**src/rtl/regfile_pkg.sv**
```systemverilog
// Shared definitions for the parameterised register file.
// FSM state encoding and a constant-safe clog2 helper.
package regfile_pkg;

  localparam logic [0:0] IDLE  = 1'b0;
  localparam logic [0:0] SWEEP = 1'b1;

  function automatic int clog2(input int n);
    int r;
    r = 0;
    for (int v = n - 1; v > 0; v = v >> 1)
      r++;
    return r;
  endfunction

endpackage

```
**src/rtl/regfile_word.sv**
```systemverilog
// One storage word of the register file.
// Reset and clear both zero the word; clear wins over write.
module regfile_word #(
  parameter int WIDTH = 32
) (
  input  logic             clk,
  input  logic             reset,
  input  logic             we,
  input  logic             clr,
  input  logic [WIDTH-1:0] d,
  output logic [WIDTH-1:0] q
);

  always_ff @(posedge clk) begin
    if (reset || clr)
      q <= '0;
    else if (we)
      q <= d;
  end

endmodule

```
**src/rtl/regfile_param.sv**
```systemverilog
// Two-read one-write register file with a background clear sweep.
// Define REGFILE_BYPASS_EN for same-cycle write-to-read forwarding.
module regfile_param
  import regfile_pkg::*;
#(
  parameter int WIDTH    = 32,
  parameter int DEPTH    = 32,
  parameter int ZERO_REG = 1,
  localparam int AW      = clog2(DEPTH)
) (
  input  logic             clk,
  input  logic             reset,
  input  logic             wen,
  input  logic [AW-1:0]    waddr,
  input  logic [WIDTH-1:0] wdata,
  input  logic [AW-1:0]    raddr1,
  input  logic [AW-1:0]    raddr2,
  output logic [WIDTH-1:0] rdata1,
  output logic [WIDTH-1:0] rdata2,
  input  logic             clr,
  output logic             busy
);

  logic [0:0]       state;
  logic [AW-1:0]    cnt;
  logic [WIDTH-1:0] mem [DEPTH];
  logic             wz;
  logic             wr_ok;
  logic             z1;
  logic             z2;

  assign busy  = (state == SWEEP);
  assign wz    = (ZERO_REG != 0) && (waddr == '0);
  assign wr_ok = wen && !busy && !wz;

  // Counter wraps to 0 on the last step, ready for the next sweep.
  always_ff @(posedge clk) begin
    if (reset) begin
      state <= IDLE;
      cnt   <= '0;
    end else begin
      unique case (state)
        IDLE: begin
          if (clr) begin
            state <= SWEEP;
            cnt   <= '0;
          end
        end
        SWEEP: begin
          if (cnt == AW'(DEPTH - 1))
            state <= IDLE;
          cnt <= cnt + AW'(1);
        end
        default: begin
          state <= IDLE;
          cnt   <= '0;
        end
      endcase
    end
  end

  for (genvar i = 0; i < DEPTH; i++) begin : g_word
    regfile_word #(
      .WIDTH(WIDTH)
    ) u_word (
      .clk  (clk),
      .reset(reset),
      .we   (wr_ok && (waddr == AW'(i))),
      .clr  (busy && (cnt == AW'(i))),
      .d    (wdata),
      .q    (mem[i])
    );
  end

  assign z1 = (ZERO_REG != 0) && (raddr1 == '0);
  assign z2 = (ZERO_REG != 0) && (raddr2 == '0);

  always_comb begin
    rdata1 = z1 ? '0 : mem[raddr1];
    rdata2 = z2 ? '0 : mem[raddr2];
`ifdef REGFILE_BYPASS_EN
    if (wr_ok && (raddr1 == waddr))
      rdata1 = wdata;
    if (wr_ok && (raddr2 == waddr))
      rdata2 = wdata;
`endif
  end

endmodule
```
**config.mk**
```make
export PLATFORM = asap7
export DESIGN_NAME = regfile_param
export DESIGN_NICKNAME = d
export VERILOG_FILES = /design/src/rtl/regfile_pkg.sv /design/src/rtl/regfile_word.sv /design/src/rtl/regfile_param.sv
export SDC_FILE = /design/constraint.sdc
export NUM_CORES = 2
export LEC_CHECK = 0
export ABC_AREA = 1
export BUFFER_PORTS_ARGS = -buffer_cell BUFx4_ASAP7_75t_R
export CAP_MARGIN = 20
export CORE_ASPECT_RATIO = 0.5
export CORE_UTILIZATION = 50
export CORNER = BC
export CTS_CLUSTER_DIAMETER = 8
export DETAILED_ROUTE_END_ITERATION = 16
export PLACE_DENSITY = 0.77
export SYNTH_ARGS = -nofsm -noshare
export SYNTH_HDL_FRONTEND = slang
export SYNTH_SLANG_ARGS = --single-unit
```
**constraint.sdc**
```tcl
# times in ps, capacitances in fF
create_clock -name clk -period 530 [get_ports clk]
set_clock_uncertainty 5 [all_clocks]
set_input_delay 106 -clock clk [delete_from_list [all_inputs] [get_ports clk]]
set_output_delay 106 -clock clk [all_outputs]
set_load 2 [all_outputs]
```
## Word-level counts from Yosys, hierarchy flattened

Index checks and enable logic that the tools add are counted.

| storage, ports and cells | value |
|---|---|
| input port bits | 51 |
| output and inout bits | 65 |
| word-level logic and storage cells | 220 |
| register bits after elaboration | 1030 |

| operators by class | value |
|---|---|
| equal/unequal tests | 63 |
| mux-type cells | 13 |
| $lt $le $gt $ge | 2 |
| add/subtract/negate cells | 1 |
| reductions and logical operators | 104 |
| bitwise gates (word level) | 3 |

Operators with widths:

| kind | count |
|---|---|
| 32-bit binary-select mux with 5-bit select | 2 |
| 32-bit two-way mux | 6 |
| 5-bit == test (second input constant) | 32 |
| 5-bit by 4-bit == test with 1-bit output (second input constant) | 16 |
| 1-bit logical AND | 66 |
| 5-bit by 3-bit == test with 1-bit output (second input constant) | 8 |
| 1-bit logical OR | 32 |
| 5-bit by 2-bit == test with 1-bit output (second input constant) | 4 |
| 5-bit zero test | 4 |
| 6-bit greater-or-equal comparator (second input constant) | 2 |
| 5-bit NOT with 6-bit output | 2 |
| 5-bit by 1-bit == test with 1-bit output (second input constant) | 2 |
| 5-bit case mux with 2 select lines | 1 |
| 5-bit by 1-bit adder with 5-bit output (second input constant) | 1 |
| 5-bit two-way mux | 1 |
| 1-bit zero test | 2 |
| 1-bit two-way mux | 2 |
| 2-bit inequality test (second input constant) | 1 |
| 1-bit case mux with 2 select lines | 1 |
| 1-bit NOT | 1 |

## Logic depth before layout (Yosys ltp)

| logic depth | value |
|---|---|
| depth in word-level cells | 5 |
| depth in mapped cells | 10 |
| mapped depth without buffers | 8 |

## Modules after synthesis

From an unflattened synthesis, not the netlist that was laid out.

| second synthesis, totals | value |
|---|---|
| cell total of the unflattened synthesis | 10138 |
| area total of the unflattened synthesis | 1243.791 um2 |

Modules (own cells, without submodules):

| module | area an instance (um2) | cells each | seq. area each (um2) | times used |
|---|---|---|---|---|
| regfile_word | 24.771 | 174 | 9.331 | 32 |
| regfile_param | 451.105 | 4570 | 1.750 | 1 |

## Least setup slack after synthesis

No wires, ideal clock.

| timing path | value |
|---|---|
| path kind | in2out |
| from | input port raddr1[2] |
| to | output port rdata1[29] |
| data required time | 419.0 ps |
| path buffers | 4 |
| arrival time | 263.4 ps |
| stages on the path | 9 |
| path slack | 155.6 ps |
| path through | BUFx2 -> INVx1 -> BUFx2 -> BUFx3 -> BUFx3 -> OAI21x1 -> AOI21x1 -> OAI21x1 -> NAND2x1 |

| on the way | value |
|---|---|
| word-level cells in the longest chain between the ends | 5 |
| elaborated cells between the ends (all ways) | 6 |
| classes of those cells | mux (4); bitwise (1); reduce/logical (1) |

RTL lines:

| what | line | text |
|---|---|---|
| start: declaration | regfile_param.sv:16 | `input logic [AW-1:0] raddr1,` |
| 5-bit NOT with 6-bit output (implied by the code) | regfile_param.sv:79 | `rdata1 = z1 ? '0 : mem[raddr1];` |
| 32-bit binary-select mux with 5-bit select | regfile_param.sv:79 |  |
| 32-bit two-way mux (implied by the code) (2 in series) | regfile_param.sv:79 |  |
| 32-bit two-way mux * | regfile_param.sv:79 |  |
| end: declaration | regfile_param.sv:18 | `output logic [WIDTH-1:0] rdata1,` |

Every way passes the cells marked *; elsewhere a longest branch is shown, timed or not. The select of a mux whose other input is x is not followed.

## Final worst setup path

| timing path | value |
|---|---|
| from | input port raddr2[1] |
| to | output port rdata2[20] |

| on the way | value |
|---|---|
| word-level cells in the longest chain between the ends | 5 |
| elaborated cells between the ends (all ways) | 6 |
| classes of those cells | mux (4); bitwise (1); reduce/logical (1) |

RTL lines:

| what | line | text |
|---|---|---|
| start: declaration | regfile_param.sv:17 | `input logic [AW-1:0] raddr2,` |
| 5-bit NOT with 6-bit output (implied by the code) | regfile_param.sv:80 | `rdata2 = z2 ? '0 : mem[raddr2];` |
| 32-bit binary-select mux with 5-bit select | regfile_param.sv:80 |  |
| 32-bit two-way mux (implied by the code) (2 in series) | regfile_param.sv:80 |  |
| 32-bit two-way mux * | regfile_param.sv:80 |  |
| end: declaration | regfile_param.sv:19 | `output logic [WIDTH-1:0] rdata2,` |

Marks and branches as above.

==> run metrics <==
routed length on M2=between 9000 and 10,000 µm; Max Clock Freq=1.81 GHz; final setup violation count=11; chip width=64.4 µm; CP Capture Type=output pin; post-synth design cell area=974 µm²; postcts setup bufs=0; complex-gate fraction of the synthesized area=38.3%; quantity of hold-fixing buffers added after cts=0; net count of the mapped netlist=around 8,300; worst-path maximum fanout=122; Critical Path RT=419 ps; number of sinks on the clock net=998; final instance area=998 µm²; antenna diode count=0; via count=around 80,000; Worst R2R Start=busy; outcome=complete, but fails checks; startpoint class of the critical path=input port; area of the die=around 0.0021 mm²; maximum ir drop on the vdd rail=4.08 mV; global route total overflow=0; pin count of the biggest net entering global routing=between 100 and 150; sum of routed wire length over all layers=~33,000 µm; area growth from synthesis to layout=2.40%; number of global-route vias before repair=66,800; # H-tree levels=2; worst-case setup margin in the final layout=-23.6 ps; first-pass GRT wire length=roughly 45,000 µm; ratio of total power to cell area=6770 mW/mm²; Die Y=33.2 µm; WL per Instance=3.92 µm; adder and majority cell fraction of the synthesized area=0%; Reg2Reg Capture Point=g_word[1].u_word.q[13]; number of cells in the design after placement=8,224; hold violation total from the final report=0; average footprint of a synthesized cell=0.118 µm²; max-slew headroom at the worst pin=-5.49%; M3 wire len=14,400 µm; final critical delay including setup and external delays=554 ps; Boundary Pins=116; cell breakdown of the critical path=BUFx4 > INVx3 > BUFx24 > AO21x1 > AOI21x1 > OAI21x1 > NOR2x1 > NOR2x1 > NAND2x1 > BUFx4; final instance count without filler cells=8,316; fraction of final layout cells sized beyond drive strength 1=22.7%; Lkg Pwr=about 630 nW; clock latency at the later pin of the worst-skew pair=79 ps; Maximum Capacitance Violations=0; final antenna-violating net count=0; final RePlAce weighted congestion=0.628; flop2flop setup slack=137 ps; vias per inst=between 9 and 10; largest area contributor in the synthesized netlist=DFFHQNx1; setup repair after global routing missed its margin=no; arrival time worst endpoint=~440 ps; number of cells produced by synthesis=8,251; share of the cycle needed by the critical path after routing=104%; post-cts resize count=0; post-synthesis xor/xnor area fraction=0%; critical path's largest stage delay=49 ps; total placed instance area=around 970 µm²; violation count after the first detailed-routing iteration=1,442; Post-DP HPWL=20,100 µm; Clk pin slew, worst setup/hold paths=~15 ps; overall track demand over capacity in global routing=between 10% and 20%; number of buffers added by the clock tree synthesis step=53; initial core utilization=between 50% and 60%; unique cell type count in the Yosys netlist=32; WHS Endpoint=g_word[15].u_word.q[21]; crit path buf inv count=4; failing checks=max-slew violations, negative setup slack; worst setup path category=in2out; routed wire length on M4=7240 µm; count of state elements after synthesis=~1,000; main combinational cell family by area after synthesis=compound AO/OA/AOI/OAI gates; standard-cell rows=115; port buffer count=115; area share of the largest cell type after synthesis=29.9%; part of the Yosys area used for sequential elements=29.9%; count of filler cells inserted in the layout=between 9,000 and 10,000; core utilization of the finished layout=51.5%; transition time of the tightest slew-check pin=around 340 ps; family with the most delay on the worst path=buffers and inverters; TritonCTS clock tree=done; number of pins with negative max-slew slack in the final report=14; NumNets Final=approximately 8,000; hold path start=g_word[15].u_word.q[21]; cell count of the worst hold path=1; standard cell core area=0.00194 mm²; type of the tightest min-delay check=reg2reg; count of synthesis-stage warnings from yosys=1; Setup TNS Final=-165 ps; Critical-path top delay cell=AO21x1; number of design rule violations left after detail routing=0; clock tree buffer depth=3; post-synthesis share of cell area spent on and, or, nand and nor gates=22.3%; cell depth of the worst flop-to-flop path=7; CTS root buf=BUFx16f; First-pass DRT Iterations=6; ranking of synthesized cells by area=DFFHQNx1, AOI21x1, NAND2x1
flip-flops by register name, summed over array words and instances, names as in the netlist:
register         cells
g_word.u_word.q    992
cnt                  5
busy                 1
metal layers:
metal | up-vias | GRT usage (%) | share of wire (%)
M4 | 1024 | 9.13 | 22
M6 | 8 | 0.250 | 0.47
M5 | 80 | 4.18 | 4.0
M7 | - | 0.0957 | 0.083
M3 | 9017 | 33.3 | 44
M2 | 42900 | 39.8 | 29
M1 | 26600 | - | -
Yosys cell counts (all sizes together):
cell       n
OAI21    707
OR3        1
OA21     860
NAND3     14
AOI211   209
AOI221     8
OA211    141
AOI21    928
NOR2     730
NOR3      83
AO32       1
AO21     456
AND3     172
AO22       1
OR4        6
DFFHQN   998
BUF      745
OAI22      1
NAND2   1084
AND2     268
OR2       28
INV      810
power breakdown:
part           internal [mW]  switching [mW]
Sequential              2.87          0.0219
Clock                   1.53            1.13
Combinational          0.382           0.807
worst max-delay path by stage:
stage | start | end | slack (ps) | cells past startpoint
after floorplan | raddr1[2] | rdata1[29] | 156 | 9
after global placement | raddr1[0] | rdata1[15] | 39 | 11
after detailed placement | raddr1[0] | rdata1[7] | 39 | 11
after CTS | raddr1[0] | rdata1[7] | 39 | 11
after global routing | raddr1[0] | rdata1[13] | 20 | 9
final | raddr2[1] | rdata2[20] | -24 | 10
metrics by stage:
step	hold WS, ps	worst slack (ps)	power (mW)
4_1_cts	25.6	39.2	6.68
2_1_floorplan	30.1	156	3.89
5_1_grt	31.6	19.8	6.81
3_5_place_dp	31.4	39.4	4.15
3_3_place_gp	31.4	39.1	4.14
6_report	32.3	-23.6	6.75
cell usage in the layout, fill, tap and decap left out, drive strengths merged:
| cell | synthesis | layout |
|---|---|---|
| CKINVDC | 0 | 5 |
| AOI221 | 8 | 8 |
| AO21 | 456 | 456 |
| AO22 | 1 | 1 |
| OA21 | 860 | 860 |
| NOR3 | 83 | 83 |
| NAND3 | 14 | 14 |
| OR3 | 1 | 1 |
| OR4 | 6 | 6 |
| OR2 | 28 | 28 |
| AND3 | 172 | 172 |
| AOI21 | 928 | 928 |
| NOR2 | 730 | 730 |
| BUF | 745 | 445 |
| DFFHQN | 998 | 998 |
| AO32 | 1 | 1 |
| NAND2 | 1084 | 1084 |
| AND2 | 268 | 268 |
| OA211 | 141 | 141 |
| OAI22 | 1 | 1 |
| OAI21 | 707 | 707 |
| INV | 810 | 823 |
| AOI211 | 209 | 209 |
logic make-up (layout without fill, tap and decap cells):
group                  Yosys count  in the layout
buffers and inverters         1555           1273
and+or+nand+nor               2386           2386
DFF                            998            998
AOI/OAI and AO/OA             3312           3312
worst register-to-register path: cells and delay by family, from the launching register on:
family | cells | stage delay [ps]
AO/OA/AOI/OAI | 1 | 14
AND/OR/NAND/NOR | 4 | 208
flip-flops | 1 | 52
buffers and inverters | 2 | 95
cell type report:
class	count	area, µm²	share of cell area, %
Timing Repair Buffer	371	40.0	4.01
Clock buffer	74	26.7	2.67
Multi-Input combinational cell	5698	591	59.2
Inverter	810	35.9	3.60
Tap cell	347	10.1	1.01
Sequential cell	998	291	29.2
Clock inverter	18	2.96	0.297
Power figures use the tool's default switching activity.
